### src/rtl/mem_port_arbiter.sv
// rtl/mem_port_arbiter.sv - two-requester arbiter sharing one memory/bus access port
//
// Purpose: arbitrates between instruction fetch (m0) and load/store (m1), latches the
// winning command, holds it on the downstream port until s_ready or a timeout, then
// returns data/status to the winner with a one-cycle done pulse.
//
// Ports:
//   clk, rstn                       clock, asynchronous active-low reset
//   m0_req/m0_addr                  fetch request (read, all strobes)
//   m0_rdata/m0_done/m0_error       fetch response
//   m1_req/m1_wr/m1_bytes/m1_addr/m1_wdata   load/store request
//   m1_rdata/m1_done/m1_error       load/store response
//   s_en/s_wr/s_bytes/s_addr/s_wdata          downstream command
//   s_rdata/s_ready/s_error         downstream response
//   busy                            FSM not idle
//   grant                           one-hot owner of current transaction

module mem_port_arbiter #(
  parameter int XLEN    = 64,
  parameter int TIMEOUT = 16,
  parameter int RR      = 1
) (
  input  logic              clk,
  input  logic              rstn,
  input  logic              m0_req,
  input  logic [XLEN-1:0]   m0_addr,
  output logic [XLEN-1:0]   m0_rdata,
  output logic              m0_done,
  output logic              m0_error,
  input  logic              m1_req,
  input  logic              m1_wr,
  input  logic [XLEN/8-1:0] m1_bytes,
  input  logic [XLEN-1:0]   m1_addr,
  input  logic [XLEN-1:0]   m1_wdata,
  output logic [XLEN-1:0]   m1_rdata,
  output logic              m1_done,
  output logic              m1_error,
  output logic              s_en,
  output logic              s_wr,
  output logic [XLEN/8-1:0] s_bytes,
  output logic [XLEN-1:0]   s_addr,
  output logic [XLEN-1:0]   s_wdata,
  input  logic [XLEN-1:0]   s_rdata,
  input  logic              s_ready,
  input  logic              s_error,
  output logic              busy,
  output logic [1:0]        grant
);

  typedef enum logic [1:0] {IDLE, ACCESS, RESP} state_t;

  localparam logic [7:0] CNT_LAST = 8'(TIMEOUT - 1);

  state_t          r_state;
  logic [7:0]      r_cnt;
  logic            r_last_m1;   // 1 = m1 owned the previous transaction
  logic            w_pick_m1;
  logic            w_finish;
  logic [XLEN-1:0] w_rsp_rdata;
  logic            w_rsp_err;

  // m1 wins when alone, or on a tie under fixed priority, or on a tie when m0 went last.
  assign w_pick_m1   = m1_req & (~m0_req | (RR == 0) | ~r_last_m1);

  // s_ready is checked before the counter so a response on the final cycle still succeeds.
  assign w_finish    = s_ready | (r_cnt == CNT_LAST);
  assign w_rsp_rdata = s_ready ? s_rdata : '0;
  assign w_rsp_err   = s_ready ? s_error : 1'b1;

  // The s_* command outputs are themselves the command registers: loaded once in IDLE,
  // untouched during ACCESS, so requester inputs cannot disturb an access in flight.
  always_ff @(posedge clk or negedge rstn) begin
    if (!rstn) begin
      r_state   <= IDLE;
      r_cnt     <= '0;
      r_last_m1 <= 1'b1;
      m0_rdata  <= '0;
      m0_done   <= 1'b0;
      m0_error  <= 1'b0;
      m1_rdata  <= '0;
      m1_done   <= 1'b0;
      m1_error  <= 1'b0;
      s_en      <= 1'b0;
      s_wr      <= 1'b0;
      s_bytes   <= '0;
      s_addr    <= '0;
      s_wdata   <= '0;
      busy      <= 1'b0;
      grant     <= 2'b00;
    end else begin
      m0_done <= 1'b0;
      m1_done <= 1'b0;
      case (r_state)
        IDLE: begin
          if (m0_req || m1_req) begin
            grant   <= w_pick_m1 ? 2'b10 : 2'b01;
            s_wr    <= w_pick_m1 ? m1_wr : 1'b0;
            s_bytes <= w_pick_m1 ? m1_bytes : '1;
            s_addr  <= w_pick_m1 ? m1_addr : m0_addr;
            s_wdata <= w_pick_m1 ? m1_wdata : '0;
            r_cnt   <= '0;
            s_en    <= 1'b1;
            busy    <= 1'b1;
            r_state <= ACCESS;
          end
        end
        ACCESS: begin
          if (w_finish) begin
            s_en    <= 1'b0;
            r_state <= RESP;
            if (grant[1]) begin
              m1_done  <= 1'b1;
              m1_rdata <= w_rsp_rdata;
              m1_error <= w_rsp_err;
            end else begin
              m0_done  <= 1'b1;
              m0_rdata <= w_rsp_rdata;
              m0_error <= w_rsp_err;
            end
          end else begin
            r_cnt <= r_cnt + 8'd1;
          end
        end
        RESP: begin
          r_last_m1 <= grant[1];
          grant     <= 2'b00;
          busy      <= 1'b0;
          r_state   <= IDLE;
        end
        default: r_state <= IDLE;
      endcase
    end
  end

endmodule

### config.mk
export PLATFORM = ihp-sg13g2
export DESIGN_NAME = mem_port_arbiter
export DESIGN_NICKNAME = d
export VERILOG_FILES = /design/src/rtl/mem_port_arbiter.sv
export SDC_FILE = /design/constraint.sdc
export NUM_CORES = 1
export LEC_CHECK = 0
export BUFFER_PORTS_ARGS = -buffer_cell sg13g2_buf_2
export CAP_MARGIN = 25
export CORE_UTILIZATION = 49
export CTS_CLUSTER_DIAMETER = 80
export DETAILED_ROUTE_END_ITERATION = 8
export GPL_ROUTABILITY_DRIVEN = 0
export PLACE_DENSITY = 0.89
export SYNTH_ARGS = -nofsm -noshare
export SYNTH_HDL_FRONTEND = slang
export SYNTH_SLANG_ARGS = --single-unit
### constraint.sdc
create_clock -name clk -period 1.3 [get_ports clk]
set_input_delay 0.13 -clock clk [delete_from_list [all_inputs] [get_ports clk]]
set_output_delay 0.13 -clock clk [all_outputs]
set_load 0.005 [all_outputs]
### ihp-sg13g2_excerpts/config.mk
# Some lines of ihp-sg13g2/config.mk
# The design's config.mk overrides what is set with ?=.
export DONT_USE_CELLS += \
sg13g2_lgcp_1 \
sg13g2_sighold \
sg13g2_slgcp_1 \
sg13g2_dfrbp_2
export CORE_MARGIN ?= 17.5
export PLACE_DENSITY ?= 0.65
export MIN_ROUTING_LAYER    ?= Metal2
export MAX_ROUTING_LAYER    ?= Metal5
### ihp-sg13g2_excerpts/tech.lef
# Some lines of ihp-sg13g2/lef/sg13g2_tech.lef
LAYER Metal2
  TYPE ROUTING ;
  DIRECTION VERTICAL ;
  PITCH 0.48 ;
  WIDTH 0.20 ;
END Metal2
LAYER Metal3
  TYPE ROUTING ;
  DIRECTION HORIZONTAL ;
  PITCH 0.42 ;
  WIDTH 0.20 ;
END Metal3
LAYER Metal4
  TYPE ROUTING ;
  DIRECTION VERTICAL ;
  PITCH 0.48 ;
  WIDTH 0.20 ;
END Metal4
LAYER Metal5
  TYPE ROUTING ;
  DIRECTION HORIZONTAL ;
  PITCH 0.42 ;
  WIDTH 0.20 ;
END Metal5
# Some lines of ihp-sg13g2/lef/sg13g2_stdcell.lef
SITE CoreSite
  CLASS CORE ;
  SIZE 0.48 BY 3.78 ;
END CoreSite
### ihp-sg13g2_excerpts/setRC.tcl
# Some lines of ihp-sg13g2/setRC.tcl
# kohm/um and pF/um, for estimates until the routed wires are extracted.
set_layer_rc -layer Metal2 -resistance 2.53519E-03 -capacitance 1.69121E-04
set_layer_rc -layer Metal3 -resistance 1.54329E-03 -capacitance 1.82832E-04
set_layer_rc -layer Metal4 -resistance 6.31424E-04 -capacitance 1.66454E-04
set_layer_rc -layer Metal5 -resistance 6.84051E-04 -capacitance 8.57431E-05
set_wire_rc -signal -resistance 2.07259E-03 -capacitance 1.73072E-04
set_wire_rc -clock -resistance 2.48603E-03 -capacitance 1.44812E-04
### ihp-sg13g2_excerpts/cells.lib
/* An excerpt, not the whole library; the values are those that the flow read. It holds, for a
   selection of cell families, the type with the most total area after synthesis of the first run.
   Some cells of the worst setup path after synthesis of the first run are included. Delay tables
   are given for some arcs of that path, cut to the rows and columns near its slews and loads. Where
   several tables fit an arc's edges, the slowest sets its delay; tables that set no delay on this
   path are left out. Other cells, attributes and tables are omitted. */
/* ihp-sg13g2/lib/sg13g2_stdcell_typ_1p20V_25C.lib */
library (sg13g2_stdcell_typ_1p20V_25C) {
  delay_model : table_lookup;
  capacitive_load_unit (1,pf);
  leakage_power_unit : "1pW";
  time_unit : "1ns";
  voltage_unit : "1V";
  nom_temperature : 25;
  nom_voltage : 1.2;
  operating_conditions (sg13g2_stdcell_typ_1p20V_25C) {
    process : 1;
    temperature : 25;
    voltage : 1.2;
  }
  lu_table_template (TIMING_DELAY_7x7ds1) {
    variable_1 : input_net_transition;
    variable_2 : total_output_net_capacitance;
  }
  cell (sg13g2_a21o_1) {
    area : 12.7008;
    cell_leakage_power : 158.296;
    pin (X) {
      direction : "output";
      function : "((A1*A2)+B1)";
      max_capacitance : 0.3;
      timing () {
        related_pin : "A2";
        timing_sense : positive_unate;
        timing_type : combinational;
        when : "!B1";
        cell_fall (TIMING_DELAY_7x7ds1) {
          index_1 ("0.0186, 0.0966");
          index_2 ("0.001, 0.0234");
          values ( \
            "0.100553, 0.165033", \
            "0.131804, 0.196942" \
          );
        }
      }
    }
    pin (A1) {
      direction : "input";
      capacitance : 0.00271758;
    }
    pin (A2) {
      direction : "input";
      capacitance : 0.00280734;
    }
    pin (B1) {
      direction : "input";
      capacitance : 0.00263163;
    }
  }
  cell (sg13g2_and2_1) {
    area : 9.072;
    cell_leakage_power : 137.61;
    pin (X) {
      direction : "output";
      function : "(A*B)";
      max_capacitance : 0.3;
    }
    pin (A) {
      direction : "input";
      capacitance : 0.00254256;
    }
    pin (B) {
      direction : "input";
      capacitance : 0.00253612;
    }
  }
  cell (sg13g2_buf_8) {
    area : 23.5872;
    pin (X) {
      direction : "output";
      function : "A";
      max_capacitance : 2.4;
      timing () {
        related_pin : "A";
        timing_sense : positive_unate;
        timing_type : combinational;
        cell_fall (TIMING_DELAY_7x7ds1) {
          index_1 ("0.0186, 0.0966");
          index_2 ("0.001, 0.1872, 0.312");
          values ( \
            "0.0630408, 0.128584, 0.164302", \
            "0.100198, 0.166951, 0.202729" \
          );
        }
      }
    }
    pin (A) {
      direction : "input";
      capacitance : 0.00856578;
    }
  }
  cell (sg13g2_dfrbpq_1) {
    area : 48.9888;
    cell_leakage_power : 510.516;
    pin (Q) {
      direction : "output";
      function : "IQ";
      max_capacitance : 0.3;
      timing () {
        related_pin : "CLK";
        timing_sense : non_unate;
        timing_type : rising_edge;
        cell_fall (TIMING_DELAY_7x7ds1) {
          index_1 ("0.0186, 0.0966");
          index_2 ("0.001, 0.0234");
          values ( \
            "0.154285, 0.209118", \
            "0.191894, 0.246853" \
          );
        }
      }
    }
    pin (CLK) {
      direction : "input";
      capacitance : 0.00276968;
    }
    pin (D) {
      direction : "input";
      capacitance : 0.00141962;
    }
    pin (RESET_B) {
      direction : "input";
      capacitance : 0.00508666;
    }
    ff (IQ,IQN) {
      clear : "RESET_B'";
      clocked_on : "CLK";
      next_state : "D";
    }
  }
  cell (sg13g2_inv_1) {
    area : 5.4432;
    cell_leakage_power : 63.0032;
    pin (Y) {
      direction : "output";
      function : "!(A)";
      max_capacitance : 0.3;
    }
    pin (A) {
      direction : "input";
      capacitance : 0.00286745;
    }
  }
  cell (sg13g2_nor2_1) {
    area : 7.2576;
    cell_leakage_power : 82.9235;
    pin (Y) {
      direction : "output";
      function : "!(A+B)";
      max_capacitance : 0.3;
    }
    pin (A) {
      direction : "input";
      capacitance : 0.00304068;
    }
    pin (B) {
      direction : "input";
      capacitance : 0.00291906;
    }
  }
  cell (sg13g2_nor4_2) {
    area : 21.7728;
    pin (Y) {
      direction : "output";
      function : "!(A+B+C+D)";
      max_capacitance : 0.6;
      timing () {
        related_pin : "C";
        timing_sense : negative_unate;
        timing_type : combinational;
        cell_rise (TIMING_DELAY_7x7ds1) {
          index_1 ("0.0186, 0.0966");
          index_2 ("0.001, 0.0468");
          values ( \
            "0.0914896, 0.366506", \
            "0.115165, 0.392629" \
          );
        }
      }
    }
    pin (A) {
      direction : "input";
      capacitance : 0.00575888;
    }
    pin (B) {
      direction : "input";
      capacitance : 0.00571716;
    }
    pin (C) {
      direction : "input";
      capacitance : 0.00567206;
    }
    pin (D) {
      direction : "input";
      capacitance : 0.00553397;
    }
  }
  cell (sg13g2_or3_1) {
    area : 12.7008;
    pin (X) {
      direction : "output";
      function : "(A+B+C)";
      max_capacitance : 0.3;
      timing () {
        related_pin : "C";
        timing_sense : positive_unate;
        timing_type : combinational;
        cell_fall (TIMING_DELAY_7x7ds1) {
          index_1 ("0.0186, 0.0966");
          index_2 ("0.001, 0.0234");
          values ( \
            "0.11264, 0.18736", \
            "0.141305, 0.216676" \
          );
        }
      }
    }
    pin (A) {
      direction : "input";
      capacitance : 0.00259423;
    }
    pin (B) {
      direction : "input";
      capacitance : 0.00252763;
    }
    pin (C) {
      direction : "input";
      capacitance : 0.00240308;
    }
  }
}
The excerpt's cells in the synthesized netlist of the first run.
Instances and area: dfrbpq_1 (count 284, total area 13912.8 µm²); a21o_1 (count 129, total area 1638.4 µm²); nor2_1 (count 198, total area 1437.0 µm²); and2_1 (count 129, total area 1170.3 µm²); inv_1 (count 91, total area 495.3 µm²); buf_8 (count 1, total area 23.6 µm²); nor4_2 (count 1, total area 21.8 µm²); or3_1 (count 1, total area 12.7 µm²); other types (23) (count 275, total area 3096.1 µm²); all cells (count 1109, total area 21808.0 µm²).

Cell delays on the worst setup path before layout of the first run. Ideal clock, no wire load.

Path kind: register -> register. Clock arrival at the launching flip-flop: 0.0000 ns.

Arc by arc: dfrbpq_1 (timing arc CLK to Q, edge in and out rise to fall, slew at the input 0.0000 ns, load capacitance 0.0084 pF, arc delay 0.1635 ns, output arrival 0.1635 ns); buf_8 (timing arc A to X, edge in and out fall to fall, slew at the input 0.0358 ns, load capacitance 0.0197 pF, arc delay 0.0778 ns, output arrival 0.2413 ns); nor4_2 (timing arc C to Y, edge in and out fall to rise, slew at the input 0.0236 ns, load capacitance 0.0148 pF, arc delay 0.1758 ns, output arrival 0.4171 ns); a21oi_2 (timing arc A2 to Y, edge in and out rise to fall, slew at the input 0.1854 ns, load capacitance 0.0073 pF, arc delay 0.1055 ns, output arrival 0.5226 ns); or3_1 (timing arc C to X, edge in and out fall to fall, slew at the input 0.0602 ns, load capacitance 0.0036 pF, arc delay 0.1365 ns, output arrival 0.6591 ns); buf_4 (timing arc A to X, edge in and out fall to fall, slew at the input 0.0362 ns, load capacitance 0.0238 pF, arc delay 0.0868 ns, output arrival 0.7459 ns); buf_16 (timing arc A to X, edge in and out fall to fall, slew at the input 0.0335 ns, load capacitance 0.0836 pF, arc delay 0.0850 ns, output arrival 0.8308 ns); buf_16 (timing arc A to X, edge in and out fall to fall, slew at the input 0.0319 ns, load capacitance 0.0276 pF, arc delay 0.0742 ns, output arrival 0.9050 ns); a21o_1 (timing arc A2 to X, edge in and out fall to fall, slew at the input 0.0216 ns, load capacitance 0.0014 pF, arc delay 0.1030 ns, output arrival 1.0080 ns).

Arrival: 1.0080 ns. Required time: 1.1812 ns. Setup slack: 0.1732 ns.

==> results of run 1 <==
==> tightest hold or removal path, cell delays in order <==
cell	delay (ps)
buf_2	60
a22oi_1	60
inv_1	30
==> flip-flops by register name (all words and copies together) (netlist names) <==
signal / cells
s_wr: 1
m1_rdata: 64
busy: 1
r_cnt: 8
s_addr: 64
m0_rdata: 64
s_en: 1
s_bytes: 8
r_state: 2
m0_error: 1
m1_done: 1
s_wdata: 64
m1_error: 1
r_last_m1: 1
grant: 2
m0_done: 1
==> final cells by class <==
| class | instances | area, sq um | share of cell area [%] |
|---|---|---|---|
| Inverter | 91 | 495 | 1.62 |
| Sequential cell | 284 | 13900 | 45.4 |
| Timing Repair Buffer | 799 | 7850 | 25.6 |
| Clock buffer | 50 | 2050 | 6.69 |
| Multi-Input combinational cell | 656 | 6290 | 20.5 |
| Clock inverter | 4 | 30.8 | 0.101 |
==> per-layer routing <==
layer / vias to the layer above / routed length [um] / part of all wire (%)
Metal1: 5424 / - / -
Metal2: 5843 / 34900 / 50
Metal3: 802 / 28100 / 40
Metal4: 48 / 6420 / 9.2
Metal5: - / 223 / 0.32
==> cells by family (layout without fill, tap and decap cells) <==
| logic type | Yosys count | in the layout |
|---|---|---|
| compound gates | 222 | 222 |
| xor+xnor | 1 | 1 |
| flops | 284 | 284 |
| buf+inv | 169 | 944 |
| simple gates | 433 | 433 |
==> cell usage after synthesis (all sizes together) (2+ instances only) <==
library cell | number | area [sq um]
o21ai | 10 | 90.7
nor4 | 4 | 54.4
nor2 | 199 | 1450
nor2b | 4 | 39.9
nand3b | 3 | 38.1
a21oi | 7 | 68.9
inv | 91 | 495
nor3 | 67 | 615
nand2 | 8 | 58.1
nand3 | 6 | 54.4
nand4 | 2 | 21.8
and2 | 129 | 1170
a21o | 129 | 1640
and4 | 2 | 29.0
and3 | 2 | 25.4
buf | 78 | 1140
dfrbpq | 284 | 13900
nand2b | 5 | 45.4
a22oi | 76 | 824
==> worst max-delay path by stage <==
stage / cells after the start / end
2_1_floorplan: 8 / m0_rdata[23]
3_3_place_gp: 6 / m1_rdata[55]
3_5_place_dp: 6 / m1_rdata[31]
4_1_cts: 7 / m1_rdata[36]
5_1_grt: 7 / s_addr[14]
6_report: 7 / s_addr[3]
==> metrics by stage <==
| stage | cells | power (mW) |
|---|---|---|
| 2_1_floorplan | 1109 | 22.3 |
| 3_3_place_gp | 1762 | 27.0 |
| 3_5_place_dp | 1763 | 27.5 |
| 4_1_cts | 1867 | 35.4 |
| 5_1_grt | 1884 | 37.3 |
| 6_report | 1884 | 36.0 |
==> power by group <==
| part | internal, mW | total, mW | switching (mW) |
|---|---|---|---|
| Clock | 5.04 | 7.73 | 2.69 |
| Combinational | 4.73 | 9.38 | 4.65 |
| Sequential | 17.3 | 18.9 | 1.66 |
==> timing repair <==
action                                  in CTS  in global routing
endpoints found under the setup margin      79                116
gates resized for setup                      4                 22
pin swaps                                    3                  4
hold buffers                                48                 16
setup buffers                                2                  1
endpoints found under the hold margin       45                 16
==> metrics, run 1 <==
Fillers 1,776; most frequent cells in the layout buf_2 (590), dfrbpq_1 (282), nor2_1 (198); critical path launch point type flip-flop; Nets 2,149; status finished, final reports clean; synthesized area 0.0218 sq mm; post-synth cell types 31; largest net degree at the start of global routing 9; GRT Total Usage 14.0%; Synth Net Count 1,380; wire per inst 37.0 um; global-route wire length before repair 96,400 um; Starting Density 49.8%; vias per cell 6.43; synthesis-stage register bit count 284; Worst Setup SP r_state[1]; power per cell area 1180 mW/mm^2; XOR/XNOR Fraction of Synth Area 0.0666%; max_slew headroom 87.7%; setup TNS 0 ps; Critical Path RT 1440 ps; crit-path max FO 8; Critical Path Most Common Cell buf_8; row count 55; HPWL Detailed 48,300 um; setup violators final 0; fmax 0.782 GHz; Compound-Gate Fraction of Synth Area 12.0%; pins over their fanout limit 0; Crit-path slowest cell dfrbpq_1; WHS Path Cells 3; mean area per synthesized cell 19.7 sq um; placed inst area 0.0274 sq mm; Die Height 246 um; H-tree depth 3; drt total wl 69,700 um; clock sinks 284; WS Path Type flip-flop to flip-flop; hold slack 13.6 ps; initial antenna violation count 0; R2R Path End s_addr[3]; Period minus WS final 1280 ps; Well Taps 0; CTS clk-pin slew, worst paths 30 ps; crit-path leading delay family simple AND/OR/NAND/NOR gates; final instance area 0.0306 sq mm; Root Driver buf_8; max cap viols 0; busiest grt layer Metal2; smallest setup slack after layout 20.7 ps; GR Util Metal2 36.7%; gr ovfl total 0; Simple-Gate Fraction of Synth Area 16.6%; crit-path cells nor2_2 > nor2b_2 > buf_8 > buf_8 > buf_2 > nor2_1 > nor3_1; Iteration-0 DRC Markers 1,181; Routed Antenna Nets 0; CORE AREA 0.0438 sq mm; CTS tree done; YS warnings 1; worst clock skew 7.55 ps; share of the yosys chip area belonging to registers 63.8%; DRC viols 0; Num CTS Buffers 46; worst-case reg-to-reg path depth 7; share of cells above drive strength 1 36.8%; Hold Path Sink s_wdata[53]; flop-to-flop setup slack 20 ps; IO Count 544; fin. max-slew vios 0; Pre-antenna DRT Iters 5; sum of buffers and inverters on the critical path 3; unrepaired setup endpoints after global routing yes; Area Overhead vs Synth 40.5%; GRT Metal4 Usage 1.18%; vias in the first global route 11,700; Period Utilization, post-route 98.4%; min-delay src m1_wdata[53]; mux contribution to synthesized area 0%; FF-to-FF Start r_state[1]; largest family of logic cells by synthesized area simple AND/OR/NAND/NOR gates; critical path endpoint category flip-flop; Worst-Skew Late Latency 310 ps; Hold Path Class primary input to flip-flop; Via Count 12,100; Worst path max stage delay 230 ps; Worst Path Arrival 1410 ps; VDD IR max 14.0 mV; GR Util Metal3 20.1%; number of buffers inserted by port buffering 543; final core occ 69.9%; synthesized instance count 1,109; most common cell after layout, fill and taps aside buf_2; Clock Tree Buf Depth 3; top_reg_cell synth dfrbpq_1; die width 246 um; Final Hold Viols 0; Worst-Margin Slew 309 ps; pre-CTS WS -92.2 ps; diode count 0; die area 0.0605 sq mm; leakage 1130 nW
No activity file was read; power rests on OpenSTA's default activity.
==> run 2, diff against run 1 <==
--- a/config.mk
+++ b/config.mk
@@ -7,11 +7,13 @@
 export LEC_CHECK = 0
 export BUFFER_PORTS_ARGS = -buffer_cell sg13g2_buf_2
 export CAP_MARGIN = 25
-export CORE_UTILIZATION = 49
+export CELL_PAD_IN_SITES_DETAIL_PLACEMENT = 1
+export CELL_PAD_IN_SITES_GLOBAL_PLACEMENT = 1
+export CORE_UTILIZATION = 39
 export CTS_CLUSTER_DIAMETER = 80
 export DETAILED_ROUTE_END_ITERATION = 8
 export GPL_ROUTABILITY_DRIVEN = 0
-export PLACE_DENSITY = 0.89
+export PLACE_DENSITY = 0.9
 export SYNTH_ARGS = -nofsm -noshare
 export SYNTH_HDL_FRONTEND = slang
 export SYNTH_SLANG_ARGS = --single-unit
==> metrics, run 2 (synthesis gave the netlist of run 1 again) <==
status finished, final reports clean; fin. max-slew vios 0; power per cell area 1150 mW/mm^2; max_slew headroom 90.3%; share of cells above drive strength 1 36.4%; wire per inst 39.8 um; number of buffers inserted by port buffering 543; Num CTS Buffers 46; largest net degree at the start of global routing 9; Tot Pwr 36.5 mW; Die Height 271 um; leakage 1550 nW; initial antenna violation count 0; CTS clk-pin slew, worst paths 30 ps; sum of buffers and inverters on the critical path 2; FF-to-FF Start r_cnt[3]; max cap viols 0; critical path endpoint category flip-flop; setup violators final 0; pins over their fanout limit 0; most common cell after layout, fill and taps aside buf_2; global-route wire length before repair 107,000 um; Crit-path slowest cell or3_2; Worst-Margin Slew 242 ps; Hold Path Sink s_addr[63]; crit-path cells and4_1 > a21oi_2 > or3_2 > buf_4 > buf_2 > a21o_1; Post-Place Cells 1,756; Starting Density 39.4%; Period minus WS final 1240 ps; die width 271 um; crit-path leading delay family simple AND/OR/NAND/NOR gates; vias per cell 6.19; WHS Path Cells 3; WS Path Type flip-flop to flip-flop; Worst Path Arrival 1420 ps; most frequent cells in the layout buf_2 (600), dfrbpq_1 (284), nor2_1 (197); gr ovfl total 0; pre-CTS WS 22.8 ps; R2R Path End m0_rdata[45]; Nets 2,203; Iteration-0 DRC Markers 877; diode count 0; min-delay src m1_addr[63]; Final Hold Viols 0; die area 0.0737 sq mm; Well Taps 0; row count 62; GRT Total Usage 12.9%; CTS tree done; vias in the first global route 12,300; Root Driver buf_8; Via Count 12,000; smallest setup slack after layout 60.6 ps; Post-Layout Cell Count 1,938; DRC viols 0; H-tree depth 3; crit-path max FO 8; VDD IR max 26.9 mV; Area Overhead vs Synth 44.9%; Worst-Skew Late Latency 310 ps; clock sinks 284; Critical Path RT 1480 ps; Pre-antenna DRT Iters 5; CORE AREA 0.0553 sq mm; worst-case reg-to-reg path depth 6; flop-to-flop setup slack 60 ps; critical path launch point type flip-flop; HPWL Detailed 52,800 um; Period Utilization, post-route 95.3%; Hold Path Class primary input to flip-flop; Worst path max stage delay 230 ps; worst clock skew 13.6 ps; Routed Antenna Nets 0; unrepaired setup endpoints after global routing yes; Clock Tree Buf Depth 3; IO Count 544; drt total wl 77,100 um; fmax 0.807 GHz
==> run 2: final cells by class <==
cell class | instances | area, sq um
clock buffer | 51 | 2070
clock inverter | 3 | 21.8
fill | 3534 | 23800
inverter | 91 | 495
multi-input combinational | 656 | 6330
sequential | 284 | 13900
timing repair buffer | 853 | 8770
==> run 2: how the worst max path moves through the flow <==
stage / start / endpoint / cells past startpoint
2_1_floorplan: r_cnt[6] / m0_rdata[23] / 8
3_3_place_gp: r_cnt[3] / m0_rdata[37] / 6
3_5_place_dp: r_cnt[1] / m0_rdata[24] / 6
4_1_cts: r_state[0] / m1_rdata[25] / 7
5_1_grt: r_state[1] / s_addr[9] / 7
6_report: r_cnt[3] / m0_rdata[45] / 6
==> run 2: routing by layer <==
layer,part of all wire (%),track usage [%],vias up,wire length (um)
Metal1,-,-,5527,-
Metal2,56,34.9,6010,42900
Metal3,38,17.7,463,29700
Metal4,5.8,1.04,2,4470
Metal5,0.0026,0,-,2
==> run 2: power by group <==
| group | switching (mW) | internal [mW] |
|---|---|---|
| clock | 2.72 | 5.09 |
| sequential | 1.69 | 17.3 |
| combinational | 4.91 | 4.78 |
==> run 2: worst register-to-register path, stage by stage (launching register included) <==
cell      delay, ps
dfrbpq_1        200
and4_1          210
a21oi_2         100
or3_2           230
buf_4           120
buf_2           130
a21o_1          140
==> run 2: through the flow <==
step,cell area [sq um],util [%],hold WS [ps],TNS (ps)
after global placement,27300,49.4,283,0
final,31600,57.1,25.7,0
after floorplan,21800,-,227,0
after global routing,31600,57.1,-7.62,-97.1
after CTS,31300,56.5,0.349,0
after detailed placement,27300,49.4,292,0
==> run 2: timing repair <==
action | CTS | global route
setup buffers | 0 | 7
setup endpoints to repair | 0 | 152
gates resized for setup | 0 | 36
hold endpoints to repair | 93 | 8
hold buffers | 113 | 8
==> run 3, diff against run 2 <==
--- a/config.mk
+++ b/config.mk
@@ -9,11 +9,11 @@
 export CAP_MARGIN = 25
 export CELL_PAD_IN_SITES_DETAIL_PLACEMENT = 1
 export CELL_PAD_IN_SITES_GLOBAL_PLACEMENT = 1
-export CORE_UTILIZATION = 39
+export CORE_UTILIZATION = 42
 export CTS_CLUSTER_DIAMETER = 80
 export DETAILED_ROUTE_END_ITERATION = 8
 export GPL_ROUTABILITY_DRIVEN = 0
-export PLACE_DENSITY = 0.9
+export PLACE_DENSITY = 0.95
 export SYNTH_ARGS = -nofsm -noshare
 export SYNTH_HDL_FRONTEND = slang
 export SYNTH_SLANG_ARGS = --single-unit
==> constraint.sdc (replaced) <==
create_clock -name clk -period 1.5 [get_ports clk]
set_input_delay 0.15 -clock clk [delete_from_list [all_inputs] [get_ports clk]]
set_output_delay 0.15 -clock clk [all_outputs]
set_load 0.005 [all_outputs]
==> metrics, run 3 (synthesis gave the netlist of run 1 again) <==
status finished, final reports clean; unrepaired setup endpoints after global routing yes; Critical Path Most Common Cell buf_8; Post-Layout Cell Count 1,809; crit-path max FO 8; CORE AREA 0.0507 sq mm; switch share 25.1%; Psw 7.83 mW; critical path launch point type flip-flop; CTS tree done; final core occ 58.1%; most common cell after layout, fill and taps aside buf_2; Worst Path Arrival 1530 ps; initial antenna violation count 0; setup TNS 0 ps; number of buffers inserted by port buffering 543; Iteration-0 DRC Markers 763; max cap viols 0; crit-path leading delay family simple AND/OR/NAND/NOR gates; Period Utilization, post-route 93.4%; GRT Total Usage 13.1%; Worst path max stage delay 360 ps; share of cells above drive strength 1 36.3%; die area 0.0691 sq mm; H-tree depth 3; Final Hold Viols 0; Pint 23.4 mW; row count 59; Well Taps 0; Worst-Skew Late Latency 300 ps; global-route wire length before repair 102,000 um; most frequent cells in the layout buf_2 (568), dfrbpq_1 (284), nor2_1 (198); crit-path cells nor2_2 > nor2b_1 > buf_8 > buf_8 > nor2_1 > nor3_1; placed inst area 0.0272 sq mm; Combinational Power Share 25.6%; vias in the first global route 11,800; leakage 1370 nW; die width 263 um; setup violators final 0; HPWL Detailed 55,000 um; clock sinks 284; Nets 2,074; final instance area 0.0295 sq mm; Root Driver buf_8; power per cell area 1060 mW/mm^2; Pre-antenna DRT Iters 5; IO Count 544; Die Height 263 um; DRC viols 0; Num CTS Buffers 47; max_slew headroom 84.1%; vias per cell 6.24; Crit-path slowest cell nor2b_1; Period minus WS final 1400 ps; register share of total power 52.5%; VDD IR max 11.7 mV; Worst-Margin Slew 398 ps; WS Path Type flip-flop to flip-flop; Hold Path Class primary input to flip-flop; gr ovfl total 0; critical path endpoint category flip-flop; Tot Pwr 31.2 mW; Clock Tree Buf Depth 3; fin. max-slew vios 0; worst clock skew 10.1 ps; CTS clk-pin slew, worst paths 30 ps; largest net degree at the start of global routing 9; Area Overhead vs Synth 35.2%; Clk pwr share 21.9%; Starting Density 43.0%; Post-Place Cells 1,746; pins over their fanout limit 0; fmax 0.714 GHz; diode count 0; sum of buffers and inverters on the critical path 2; Via Count 11,300; Routed Antenna Nets 0; drt total wl 71,500 um; wire per inst 39.6 um; Critical Path RT 1630 ps
-- run 3: cell count changes in the layout (fill, tap and decap cells not counted), sizes merged --
cell	previous run	this run
buf	783	768
dlygate4sd3	121	6
inv	94	95
-- run 3: path summary, 6_finish.rpt --
kind	startpoint	endpoint	slack (ps)	depth (start not counted)
max	r_state[0]	s_addr[12]	100	6
min in group asynchronous	rstn	m1_rdata[42]	90	1
min reg2reg	s_en	s_en	300	2
max in group asynchronous	rstn	m0_rdata[22]	510	5
max reg2reg	r_state[0]	s_addr[12]	100	6
min	m1_addr[50]	s_addr[50]	30	3
-- run 3: worst min-delay path, stage by stage --
cell,delay [ps]
buf_2,60
nor2_1,60
nor3_1,40
-- run 3: per-layer routing --
layer   track usage [%]  routed length [um]  up-vias
Metal5                0                   6        -
Metal4            0.648                2780        2
Metal3             19.2               29900      336
Metal2             34.2               38900     5650
Metal1                -                   -     5300
-- run 3: power groups by stage --
stage          registers (mW)  logic, mW  clock network [mW]
4_1_cts                  16.4       7.93                6.88
3_3_place_gp             16.2       7.25                   0
3_5_place_dp             16.3       7.71                   0
5_1_grt                  16.6       8.62                7.16
6_report                 16.4       7.98                6.84
2_1_floorplan            16.0       3.34                   0
-- run 3: timing repair --
action                                  in CTS  in global routing
resized for setup                            1                  1
endpoints found under the setup margin       2                  8
pin swaps                                    0                  1
setup buffers                                0                  2
hold endpoints to repair                     4                  2
hold buffers                                 4                  2
-- run 3: final cells by class --
cell class / instances / area (sq um)
Clock buffer: 51 / 2120
Timing Repair Buffer: 723 / 6670
Clock inverter: 4 / 30.8
Multi-Input combinational cell: 656 / 6260
Inverter: 91 / 495
Fill cell: 3246 / 21300
Sequential cell: 284 / 13900
-- run 3: stage by stage --
stage,setup slack (ps),hold slack [ps]
6_report,98.7,32.5
5_1_grt,-6.25,1.78
4_1_cts,72.5,0.0383
3_5_place_dp,35.2,291
3_3_place_gp,190,280
2_1_floorplan,373,247
